<file path="src/rtl/req_capture.sv">
// Request conditioning ahead of the 4-bit priority encoder.
// Each line is synchronised, debounced, edge-detected and latched as a sticky pending bit.

module req_line #(
    parameter int DB_CYCLES = 4
) (
    input  logic clk,
    input  logic reset_n,
    input  logic req,
    input  logic clr_hit,
    output logic pending,
    output logic overflow
);
    localparam logic [7:0] CNT_MAX = 8'(DB_CYCLES - 1);

    logic       s1, s2;
    logic       st;
    logic [7:0] cnt;
    logic       rise;

    always_ff @(posedge clk or negedge reset_n) begin
        if (!reset_n) begin
            s1 <= 1'b0;
            s2 <= 1'b0;
        end else begin
            s1 <= req;
            s2 <= s1;
        end
    end

    // rise is raised on the same edge st flips 0->1, so it is a registered one-cycle flag
    always_ff @(posedge clk or negedge reset_n) begin
        if (!reset_n) begin
            st   <= 1'b0;
            cnt  <= '0;
            rise <= 1'b0;
        end else begin
            rise <= 1'b0;
            if (s2 == st) begin
                cnt <= '0;
            end else if (cnt == CNT_MAX) begin
                st   <= s2;
                cnt  <= '0;
                rise <= s2;
            end else begin
                cnt <= cnt + 8'd1;
            end
        end
    end

    // A rise colliding with a clear keeps the new event pending but drops overflow,
    // since the older event is the one being serviced.
    always_ff @(posedge clk or negedge reset_n) begin
        if (!reset_n) begin
            pending  <= 1'b0;
            overflow <= 1'b0;
        end else begin
            if (rise)
                pending <= 1'b1;
            else if (clr_hit)
                pending <= 1'b0;

            if (rise && pending && !clr_hit)
                overflow <= 1'b1;
            else if (clr_hit)
                overflow <= 1'b0;
        end
    end
endmodule

module req_capture #(
    parameter int DB_CYCLES = 4
) (
    input  logic       clk,
    input  logic       reset_n,
    input  logic [3:0] req_in,
    input  logic       clr,
    input  logic [1:0] clr_idx,
    output logic [3:0] pending,
    output logic       any,
    output logic [3:0] overflow
);
    localparam int NUM_LANES = 4;

    logic [NUM_LANES-1:0] clr_dec;

    always_comb begin
        clr_dec = '0;
        if (clr)
            clr_dec[clr_idx] = 1'b1;
    end

    for (genvar i = 0; i < NUM_LANES; i++) begin : g_line
        req_line #(
            .DB_CYCLES(DB_CYCLES)
        ) u_line (
            .clk     (clk),
            .reset_n (reset_n),
            .req     (req_in[i]),
            .clr_hit (clr_dec[i]),
            .pending (pending[i]),
            .overflow(overflow[i])
        );
    end

    assign any = |pending;
endmodule

</file>
<file path="config.mk">
export PLATFORM = asap7
export DESIGN_NAME = req_capture
export DESIGN_NICKNAME = d
export VERILOG_FILES = /design/src/rtl/req_capture.sv
export SDC_FILE = /design/constraint.sdc
export NUM_CORES = 1
export LEC_CHECK = 0
export ABC_AREA = 1
export BUFFER_PORTS_ARGS = -buffer_cell BUFx3_ASAP7_75t_R
export CAP_MARGIN = 40
export CORE_MARGIN = 1
export CORE_UTILIZATION = 45
export CORNER = WC
export CTS_CLUSTER_DIAMETER = 5
export DETAILED_ROUTE_END_ITERATION = 8
export PLACE_DENSITY = 0.66
export SYNTH_ARGS = -nofsm -noshare
export SYNTH_HDL_FRONTEND = slang
export SYNTH_SLANG_ARGS = --single-unit
</file>
<file path="constraint.sdc">
# times in ps, capacitances in fF
create_clock -name clk -period 290 [get_ports clk]
set_clock_uncertainty 15 [all_clocks]
set_input_delay 14.5 -clock clk [delete_from_list [all_inputs] [get_ports clk]]
set_output_delay 14.5 -clock clk [all_outputs]
set_load 1 [all_outputs]
</file>
### After elaboration in Yosys (flattened, before gate mapping)

Index checks and enable logic that the tools add are counted.

* input bits: 9
* bits in latches: 0
* RAM bits: 0
* word-level logic and storage cells: 103
* memory bits (read-only): 0
* memories: 0
* output and inout bits: 9
* register bits: 56

* shift operators: 0
* bitwise logic cells: 4
* mux-type cells: 31
* $add $sub $neg: 4
* order comparisons: 2
* div/mod/pow operators: 0
* reduce and logical (&&, ||, !) cells: 26
* multipliers: 0
* eq/ne operators: 8

Operators by type and width (number)
* $mux 8: 8
* $add 8x1->8 const B: 4
* $eq 8x2->1 const B: 4
* $mux 1: 21
* $reduce_bool 2->1: 8
* $logic_and 1x1->1: 9
* $reduce_and 2->1: 4
* $eq 1x1->1: 4
* $logic_not 1->1: 4
* $mux 4: 1
* $not 1->1: 4
* $reduce_or 4->1: 1
* $lt 2x3->1 const B: 1
* $demux 1 s2: 1
* $ge 2x1->1 const B: 1

### Logic depth before layout (Yosys ltp)

Gate-level depths: netlist (run 1).

* depth after elaboration: 8
* mapped depth: 5
* gate-level depth less buffers: 5

### Hierarchy

From an unflattened synthesis (run 1), not the netlist that was laid out.

* cells, all modules: 291
* area total of the unflattened synthesis: 43.055 um^2

By module, submodules not included
* req_line: seq. area each 5.307 um^2, cells an instance 70, times used 4, area an instance 10.512 um^2
* req_capture: seq. area each 0.000 um^2, cells an instance 11, times used 1, area an instance 1.006 um^2

### Worst setup path after synthesis (run 1)

No wires, ideal clock.

* path type: register to register
* from: reg g_line[2].u_line.cnt[0]
* to: reg g_line[2].u_line.cnt[0]
* clock period less this slack: 306.0 ps
* path buffers: 0
* path slack: -16.0 ps
* required time: 239.7 ps
* arrival time: 255.7 ps
* setup time: 35.3 ps
* cell stages (with the launch flop): 6
* cell sequence: DFFASRHQNx1 -> NOR2x2 -> INVx3 -> NOR2x2 -> AO21x2 -> NOR2x1

* word-level cells in the longest chain between the ends: 3
* elaborated cells between the ends (all ways): 4
* those cells by class: add/sub (1); eq/ne (1); mux (2)

RTL lines
* start: declaration: line 18 `logic [7:0] cnt;`
* start signal: assignment: line 46 `cnt <= cnt + 8'd1;`
* $add 8x1->8 / $eq 8x2->1 (equally long branches): line 46, 41
* $mux 8 (*): line 41 `end else if (cnt == CNT_MAX) begin`
* $mux 8 (*): line 39 `if (s2 == st) begin`

Mark *: on every way between the ends. The rest lies on a longest branch, timed or not.
A chain may end at the register's enable or synchronous reset.

### Final worst setup path (run 1)

* from: reg g_line[1].u_line.pending
* to: out any

* word-level cells in the longest chain between the ends: 1

RTL lines
* start: declaration: line 11 `output logic pending,`
* start signal: assignment: line 55 `pending <= 1'b0;`
* start signal: assignment: line 59 `pending <= 1'b1;`
* start signal: assignment: line 61 `pending <= 1'b0;`
* $reduce_or 4->1: line 106 `assign any = |pending;`
* end: declaration: line 80 `output logic any,`

No other way between the ends.

==> results.json, run 1 <==
{
  "critPathKind": "reg2out",
  "min_period_ps": 344,
  "avgSynthCellArea_sq_um": 0.143,
  "grt_pass1_vias": 2905,
  "tritoncts": "done",
  "clock_sinks": 56,
  "place_ws_ps": -18.8,
  "synthCells": 301,
  "coreArea_sq_um": 91.9,
  "wl_m4_um": 50,
  "syn_area_sq_um": 43.1,
  "synth_ff_type": "DFFASRHQNx1",
  "drv_slew": 0,
  "cp.required_ps": 261,
  "root_buffer": "BUFx2",
  "fill_cells": 504,
  "fin_nets": 493,
  "p_int_uw": 338,
  "ant_nets": 0,
  "synth_seq_cells": 56,
  "m3_length_um": 379,
  "status": "finished, violations left",
  "place_inst": 485,
  "portBuffers": 17,
  "first_iter_violations": 45,
  "leakage_nw": 624,
  "switching_share": 0.397,
  "grt_usage": 0.0690,
  "clk_latency_ps": 94,
  "grt_pass1_wl_um": 1260,
  "clk_path_buf_depth": 2,
  "period_share": 1.19,
  "antenna_cells": 0,
  "critPathArrivalTime_ps": 314,
  "fmax_mhz": 2910,
  "viasPerCell": 5.38,
  "die_height_um": 11.8,
  "dieWidth_um": 11.8,
  "cp-start-kind": "flip-flop",
  "wl_per_cell_um": 1.30,
  "ir_worst_vdd_uv": 4060,
  "drtPass1Iterations": 2,
  "io_pins": 18,
  "hpwl_um": 511,
  "fin_ws_ps": -53.7,
  "cts_buffers": 5,
  "vias": 2988,
  "wl_um": 722,
  "die-area_sq_um": 139,
  "min_path_type": "in2async",
  "worst_pin_slew_ps": 182,
  "p_clk_frac": 0.144,
  "pwr-share-comb": 0.492,
  "clk_pin_slew_ps": 87,
  "area_growth_pct": 36.7,
  "final_hold_viol_count": 0,
  "crit_path_end_kind": "output pin",
  "path_max_fanout": 2,
  "p_switching_uw": 223,
  "max_slew_margin": 0.432,
  "total_power_uw": 561,
  "seq_power_share": 0.363,
  "grt_start_max_net_pins": 30,
  "stdcell_count": 555,
  "gp_congestion": 0.504,
  "drv_cap": 0,
  "drcViolationCount": 0,
  "violations": "setup timing",
  "power_density_nw_per_um2": 9520,
  "yosysWarnings": 1,
  "initial_core_util": 0.469,
  "setup_viol": 39,
  "htree_num_levels": 2,
  "synthArstFlopShare": 1.00,
  "rsz0062_at_grt": "yes",
  "yosysUniqueCellTypes": 25,
  "layout-drive-gt1-share": 0.388,
  "row_count": 35,
  "ys_seq_area_frac": 0.493,
  "overflow": 0,
  "wl_m2_um": 279
}
-- cells by family after synthesis --
group,after synthesis,synth area share
buf+inv,71,0.0819
flops,56,0.493
xor+xnor,8,0.0304
other cells,1,0.00101
compound gates,44,0.108
simple gates,121,0.286
-- critical path, stage by stage (launching register included) --
cell         delay, ps
DFFASRHQNx1        113
INVx2               19
OR4x1               59
BUFx3               30
-- repair_timing --
| action | 4_1_cts | 5_1_grt |
|---|---|---|
| hold buffers | 34 | 0 |
| setup buffers | 19 | 9 |
| endpoints found under the hold margin | 68 | 0 |
| resized for setup | 19 | 11 |
| pin swaps | 33 | 20 |
| setup endpoints to repair | 42 | 49 |
-- cell usage after synthesis (5+ instances only) --
library cell   n  area share
NAND3x1       12       0.045
NOR2x2         7       0.024
NOR2x1        37       0.075
BUFx2          8       0.014
INVx3          5      0.0085
DFFASRHQNx1   56        0.49
AND3x1         8       0.016
XOR2x2         6       0.022
NAND2x1       39       0.079
OAI21x1        8       0.022
INVx1         55       0.056
AO21x1        12       0.024
AOI21x1       16       0.043
-- final cells by class --
cell class	instances	area, sq um	area share
sequential	56	21.2	0.360
multi-input combinational	173	19.0	0.323
timing repair buffer	129	10.5	0.178
inverter	63	3.02	0.0512
tie	56	2.45	0.0416
tap	70	2.04	0.0347
clock buffer	5	0.365	0.00619
clock inverter	3	0.277	0.00470
-- sequential cells by signal, indices dropped and copies added, names as in the netlist --
register,count
g_line.u_line.s1,4
g_line.u_line.pending,4
g_line.u_line.s2,4
g_line.u_line.rise,4
g_line.u_line.overflow,4
g_line.u_line.st,4
g_line.u_line.cnt,32
-- placed cells by master, fill, tap and decap left out, drive strengths merged --
cell type / instances
NAND3: 12
NAND2: 40
TIEHI: 56
NOR3: 4
XOR2: 8
AOI21: 16
OAI21: 8
OR3: 4
OR4: 1
OA21: 4
NOR2: 44
INV: 66
AO21: 16
AND4: 4
AND2: 4
BUF: 134
DFFASRHQN: 56
AND3: 8
-- through the flow --
stage	cell area [sq um]	util	setup TNS, ps	hold slack (ps)
after CTS	57.8	0.629	-644	13.1
after floorplan	45.6	-	-222	-28.7
after global routing	58.9	0.641	-1098	10.5
after global placement	52.3	0.570	-143	4.11
after detailed placement	52.3	0.570	-236	4.22
final	58.9	0.641	-628	13.0
-- power groups by stage --
stage / Clock, mW / Combinational (mW) / Sequential (mW)
after CTS: 0.0819 / 0.255 / 0.204
after floorplan: 0 / 0.152 / 0.210
after global routing: 0.0876 / 0.291 / 0.207
after global placement: 0 / 0.219 / 0.208
final: 0.0810 / 0.276 / 0.204
after detailed placement: 0 / 0.222 / 0.209
-- per-layer routing --
layer  share of wire  up-vias  global-route usage
M4             0.069       12              0.0151
M6                 0        0                   0
M3              0.52      105               0.149
M1                 -     1219                   -
M5             0.017        0              0.0162
M7                 0        -                   0
M2              0.39     1652               0.155
-- final timing paths --
path	startpoint	depth (start not counted)	slack [ps]	end
hold reg to reg	g_line[0].u_line.s1$_DFF_PN0_	1	41	g_line[0].u_line.s2$_DFF_PN0_
max in group asynchronous	reset_n	6	106	g_line[3].u_line.s2$_DFF_PN0_
hold / removal	reset_n	5	13	g_line[1].u_line.s1$_DFF_PN0_
setup reg to reg	g_line[1].u_line.cnt[1]$_DFF_PN0_	5	-31	g_line[1].u_line.cnt[2]$_DFF_PN0_
min in group clk	clr	6	17	g_line[3].u_line.overflow$_DFFE_PN0P_
setup / recovery	g_line[1].u_line.pending$_DFFE_PN0P_	3	-54	any
Power figures use the tool's default switching activity.
==> inputs of run 2 (changes only) <==
--- a/config.mk
+++ b/config.mk
@@ -7,7 +7,6 @@
 export LEC_CHECK = 0
 export ABC_AREA = 1
 export BUFFER_PORTS_ARGS = -buffer_cell BUFx3_ASAP7_75t_R
-export CAP_MARGIN = 40
 export CORE_MARGIN = 1
 export CORE_UTILIZATION = 45
 export CORNER = WC
@@ -16,4 +15,6 @@
 export PLACE_DENSITY = 0.66
 export SYNTH_ARGS = -nofsm -noshare
 export SYNTH_HDL_FRONTEND = slang
+export SYNTH_HIERARCHICAL = 1
+export SYNTH_MINIMUM_KEEP_SIZE = 0
 export SYNTH_SLANG_ARGS = --single-unit
==> results.json, run 2 <==
{
  "fin_ws_ps": -29.9,
  "max_slew_margin": 0.583,
  "stdcell_count": 532,
  "synth_top_area_share": 0.493,
  "hpwl_um": 463,
  "seq_power_share": 0.363,
  "area_growth_pct": 34.6,
  "crit_slowest_cell": "DFFASRHQNx1",
  "critPathArrivalTime_ps": 368,
  "coreArea_sq_um": 91.9,
  "dieWidth_um": 11.8,
  "final_hold_viol_count": 0,
  "crit_path_end_kind": "flip-flop",
  "viasPerCell": 5.17,
  "synth_area_leaders": "DFFASRHQNx1 (49%), NOR2x1 (7.5%), NAND2x1 (5.3%)",
  "wl_m2_um": 262,
  "avgSynthCellArea_sq_um": 0.148,
  "cp-start-kind": "flip-flop",
  "clock_sinks": 56,
  "root_buffer": "BUFx2",
  "final.setup.tns_ps": -420,
  "row_count": 35,
  "ys_seq_area_frac": 0.493,
  "tritoncts": "done",
  "synth_common_cells": "DFFASRHQNx1 (56), INVx1 (50), NOR2x1 (37)",
  "synth_ff_type": "DFFASRHQNx1",
  "worst_pin_slew_ps": 133,
  "grt_pass1_wl_um": 1140,
  "leakage_nw": 630,
  "grt_usage": 0.0617,
  "cts_buffers": 5,
  "period_share": 1.10,
  "gp_congestion": 0.548,
  "p_switching_uw": 225,
  "die-area_sq_um": 139,
  "clk_path_buf_depth": 2,
  "highest_layer": "M5",
  "crit_family": "flip-flops",
  "place_inst": 471,
  "cp_slowest_stage_delay_ps": 127,
  "min_period_ps": 320,
  "p_int_uw": 338,
  "overflow": 0,
  "finalInstanceArea_sq_um": 57.9,
  "synth_seq_cells": 56,
  "portBuffers": 17,
  "layout-drive-gt1-share": 0.416,
  "wl_um": 638,
  "largest_reg_flops": 32,
  "initial_core_util": 0.469,
  "placed_cell_area_sq_um": 51.9,
  "wl_per_cell_um": 1.20,
  "syn_area_sq_um": 43.1,
  "top_register": "g_line.u_line/cnt",
  "min_path_type": "in2async",
  "hold_slack_ps": 6.65,
  "pwr-share-comb": 0.495,
  "drtPass1Iterations": 2,
  "io_pins": 18,
  "violations": "setup timing",
  "fmax_mhz": 3130,
  "layout_commonest_cell": "BUFx2",
  "grt_start_max_net_pins": 29,
  "final_cell_mix": "BUFx2 (79), DFFASRHQNx1 (56), TIEHIx1 (56)",
  "synth_top_cell_by_area": "DFFASRHQNx1",
  "synth_most_common_cell": "DFFASRHQNx1",
  "status": "finished, violations left",
  "grt_pass1_vias": 2676,
  "setup_viol": 33,
  "drcViolationCount": 0,
  "die_height_um": 11.8,
  "m3_length_um": 341,
  "htree_num_levels": 2,
  "yosysUniqueCellTypes": 20,
  "critPathBufInv": 1,
  "p_clk_frac": 0.142,
  "yosysWarnings": 36,
  "synthArstFlopShare": 1.00,
  "drv_slew": 0,
  "power_density_nw_per_um2": 9740,
  "switching_share": 0.399,
  "vias": 2753,
  "synthCells": 291,
  "cp.required_ps": 339,
  "rsz0062_at_grt": "yes",
  "path_cells": "NOR2x2 > NAND2x2 > INVx3 > AO21x2 > NOR2x2",
  "first_iter_violations": 29,
  "clk_latency_ps": 87,
  "wl_m4_um": 26,
  "antenna_cells": 0,
  "fin_nets": 470,
  "clk_pin_slew_ps": 73,
  "critPathKind": "reg2reg",
  "rr_worst_depth": 5,
  "drv_cap": 0,
  "path_max_fanout": 4,
  "worst-path-stages": 5,
  "crit_path_frequent_cell": "NOR2x2",
  "ant_nets": 0,
  "ir_worst_vdd_uv": 4080
}
-- run 2: cell count changes after synthesis, moves of 8 or more --
cell	previous run	this run
BUFx2	8	0
XNOR2x1	0	8
NAND3x1	12	4
AOI21x1	16	8
AND2x2	4	12
NAND2x1	39	26
OAI21x1	8	16
-- run 2: area by class of cell --
class / instances / area (sq um)
clock buffer: 8 / 0.685
fill: 486 / 33.9
inverter: 58 / 2.89
multi-input combinational: 173 / 19.5
sequential: 56 / 21.2
tap: 70 / 2.04
tie: 56 / 2.45
timing repair buffer: 111 / 9.13
-- run 2: worst reg2reg max path: cells and delay by family (launching register included) --
kind | cells | stage delay [ps]
flip-flops | 1 | 127
AND/OR/NAND/NOR | 3 | 98
AO/OA/AOI/OAI | 1 | 42
buffers and inverters | 1 | 16
-- run 2: routing by layer --
metal  vias to the layer above  global-route usage
M7                           -                   0
M6                           0                   0
M5                           0              0.0124
M4                           9              0.0152
M3                          62               0.133
M2                        1532               0.140
M1                        1150                   -
-- run 2: through the flow --
| step | setup slack, ps | power, mW | util |
|---|---|---|---|
| detailed placement | -15.2 | 0.431 | 0.566 |
| finish | -29.9 | 0.564 | 0.631 |
| floorplan | -7.99 | 0.371 | - |
| global placement | -11.2 | 0.428 | 0.566 |
| global route | -39.6 | 0.589 | 0.631 |
| CTS | -25.8 | 0.545 | 0.617 |
-- run 2: final timing paths --
check | start | slack, ps | end
setup reg to reg | g_line[2].u_line/cnt[0]$_DFF_PN0_ | -30 | g_line[2].u_line/cnt[5]$_DFF_PN0_
hold / removal | reset_n | 7 | g_line[0].u_line/st$_DFFE_PN0P_
max in group asynchronous | reset_n | 128 | g_line[3].u_line/cnt[1]$_DFF_PN0_
setup / recovery | g_line[2].u_line/cnt[0]$_DFF_PN0_ | -30 | g_line[2].u_line/cnt[5]$_DFF_PN0_
hold reg to reg | g_line[2].u_line/s1$_DFF_PN0_ | 42 | g_line[2].u_line/s2$_DFF_PN0_
min in group clk | clr_idx[1] | 14 | g_line[3].u_line/overflow$_DFFE_PN0P_
-- run 2: logic make-up after synthesis --
| family | Yosys count | share of synthesized area |
|---|---|---|
| AND/OR/NAND/NOR | 113 | 0.275 |
| buffers and inverters | 58 | 0.0630 |
| flip-flops | 56 | 0.493 |
| AO/OA/AOI/OAI | 48 | 0.118 |
| XOR/XNOR | 12 | 0.0474 |
| other | 4 | 0.00406 |
-- run 2: power by group through the flow --
stage	sequential [mW]	clock, mW	combinational [mW]
after CTS	0.206	0.0824	0.257
after floorplan	0.207	0	0.164
final	0.205	0.0802	0.279
after global placement	0.208	0	0.220
after detailed placement	0.209	0	0.222
after global routing	0.208	0.0874	0.294
-- run 2: what timing repair did --
action,in CTS,in global routing
hold buffers,33,0
hold endpoints to repair,68,0
gates cloned,0,0
pin swaps,19,19
setup buffers,12,8
setup endpoints to repair,38,45
resized for setup,27,17
==> inputs of run 3 (changes only) <==
--- a/config.mk
+++ b/config.mk
@@ -8,11 +8,10 @@
 export ABC_AREA = 1
 export BUFFER_PORTS_ARGS = -buffer_cell BUFx3_ASAP7_75t_R
 export CORE_MARGIN = 1
-export CORE_UTILIZATION = 45
+export CORE_UTILIZATION = 40
 export CORNER = WC
 export CTS_CLUSTER_DIAMETER = 5
 export DETAILED_ROUTE_END_ITERATION = 8
-export PLACE_DENSITY = 0.66
 export SYNTH_ARGS = -nofsm -noshare
 export SYNTH_HDL_FRONTEND = slang
 export SYNTH_HIERARCHICAL = 1
==> results.json, run 3 (synthesis results as in run 2) <==
{
  "status": "finished, violations left",
  "violations": "setup timing",
  "clk_latency_ps": 89,
  "coreArea_sq_um": 106,
  "drcViolationCount": 0,
  "grt_start_max_net_pins": 28,
  "die-area_sq_um": 153,
  "cp_slowest_stage_delay_ps": 111,
  "vias": 2775,
  "min_path_type": "in2reg",
  "tritoncts": "done",
  "seq_power_share": 0.357,
  "fill_cells": 558,
  "drtPass1Iterations": 3,
  "highest_layer": "M5",
  "row_count": 38,
  "layout-drive-gt1-share": 0.422,
  "period_share": 1.09,
  "clk_path_buf_depth": 2,
  "p_clk_frac": 0.144,
  "max_slew_margin": 0.410,
  "fin_ws_ps": -27.0,
  "place_inst": 476,
  "drv_slew": 0,
  "top_register": "g_line.u_line/cnt",
  "io_pins": 18,
  "min_period_ps": 317,
  "crit_path_end_kind": "output pin",
  "path_max_fanout": 2,
  "grt_usage": 0.0581,
  "final_cell_mix": "BUFx2 (79), DFFASRHQNx1 (56), TIEHIx1 (56)",
  "fin_nets": 475,
  "clk_pin_slew_ps": 82,
  "placed_cell_area_sq_um": 52.1,
  "largest_reg_flops": 32,
  "first_iter_violations": 71,
  "ir_worst_vdd_uv": 3850,
  "critPathArrivalTime_ps": 287,
  "ant_nets": 0,
  "portBuffers": 17,
  "cp-start-kind": "flip-flop",
  "worst_pin_slew_ps": 189,
  "hpwl_um": 472,
  "htree_num_levels": 2,
  "total_power_uw": 575,
  "layout_commonest_cell": "BUFx2",
  "final_hold_viol_count": 0,
  "wl_m4_um": 40,
  "fmax_mhz": 3150,
  "overflow": 0,
  "switching_share": 0.399,
  "setup_viol": 35,
  "antenna_cells": 0,
  "pwr-share-comb": 0.499,
  "finalInstanceArea_sq_um": 58.7,
  "initial_core_util": 0.407,
  "power_density_nw_per_um2": 9790,
  "path_cells": "INVx2 > NOR2x1 > NAND2x1 > BUFx3",
  "drv_cap": 0,
  "wl_m2_um": 280,
  "die_height_um": 12.4,
  "crit_slowest_cell": "DFFASRHQNx1",
  "viasPerCell": 5.11,
  "cp.required_ps": 261,
  "dieWidth_um": 12.4,
  "m3_length_um": 338,
  "cts_buffers": 5,
  "area_growth_pct": 36.4,
  "leakage_nw": 646,
  "p_switching_uw": 229,
  "critPathKind": "reg2out",
  "stdcell_count": 543,
  "gp_congestion": 0.516,
  "clock_sinks": 56,
  "rsz0062_at_grt": "yes",
  "p_int_uw": 345,
  "place_ws_ps": -17.1,
  "root_buffer": "BUFx2",
  "grt_pass1_vias": 2700,
  "wl_per_cell_um": 1.23,
  "grt_pass1_wl_um": 1170,
  "wl_um": 670
}
[run 3: changes by cell type in the layout (fill, tap and decap cells not counted), sizes merged]
cell,delta
BUF,+4
INV,+1
[run 3: layer usage]
| metal | vias to the layer above | global-route usage |
|---|---|---|
| M7 | - | 0 |
| M6 | 0 | 0 |
| M5 | 0 | 0.0125 |
| M4 | 9 | 0.0163 |
| M3 | 68 | 0.118 |
| M2 | 1538 | 0.137 |
| M1 | 1160 | - |
[run 3: worst max-delay path: cells and delay by family (launching register included)]
| kind | cells | cell delay, ps |
|---|---|---|
| flip-flops | 1 | 111 |
| buffers and inverters | 2 | 47 |
| AND/OR/NAND/NOR | 2 | 38 |
[run 3: area by class of cell]
type	instances	area, sq um	share of cell area
sequential	56	21.2	0.361
multi-input combinational	173	19.6	0.334
timing repair buffer	116	9.61	0.164
inverter	58	2.89	0.0492
tie	56	2.45	0.0417
tap	76	2.22	0.0377
clock buffer	7	0.612	0.0104
clock inverter	1	0.0875	0.00149
[run 3: worst paths after layout]
path	startpoint	end	slack (ps)	cells after the start
worst max-delay path	g_line[3].u_line/pending$_DFFE_PN0P_	any	-27	4
worst min-delay path	clr_idx[1]	g_line[3].u_line/pending$_DFFE_PN0P_	6	7
worst max register to register	g_line[1].u_line/cnt[1]$_DFF_PN0_	g_line[1].u_line/cnt[5]$_DFF_PN0_	-27	5
worst min register to register	g_line[3].u_line/s1$_DFF_PN0_	g_line[3].u_line/s2$_DFF_PN0_	41	1
max in group asynchronous	reset_n	g_line[0].u_line/s1$_DFF_PN0_	180	5
min in group asynchronous	reset_n	g_line[1].u_line/pending$_DFFE_PN0P_	15	6
[run 3: timing repair]
action	CTS	global route
hold buffers	34	0
resized for setup	33	17
hold endpoints to repair	68	0
setup endpoints to repair	41	48
pin swaps	26	30
setup buffers	18	7
[run 3: power by group through the flow]
stage	logic (mW)	registers, mW	clock network, mW
after global placement	0.219	0.208	0
final	0.287	0.205	0.0827
after floorplan	0.164	0.207	0
after global routing	0.304	0.208	0.0890
after detailed placement	0.221	0.209	0
after CTS	0.270	0.206	0.0846
[run 3: metrics by stage]
step	TNS (ps)	hold WS, ps	util
finish	-424	6.20	0.555
global route	-873	6.41	0.555
CTS	-338	6.70	0.545
detailed placement	-146	4.22	0.492
global placement	-118	4.10	0.492
floorplan	-39.8	-28.7	-
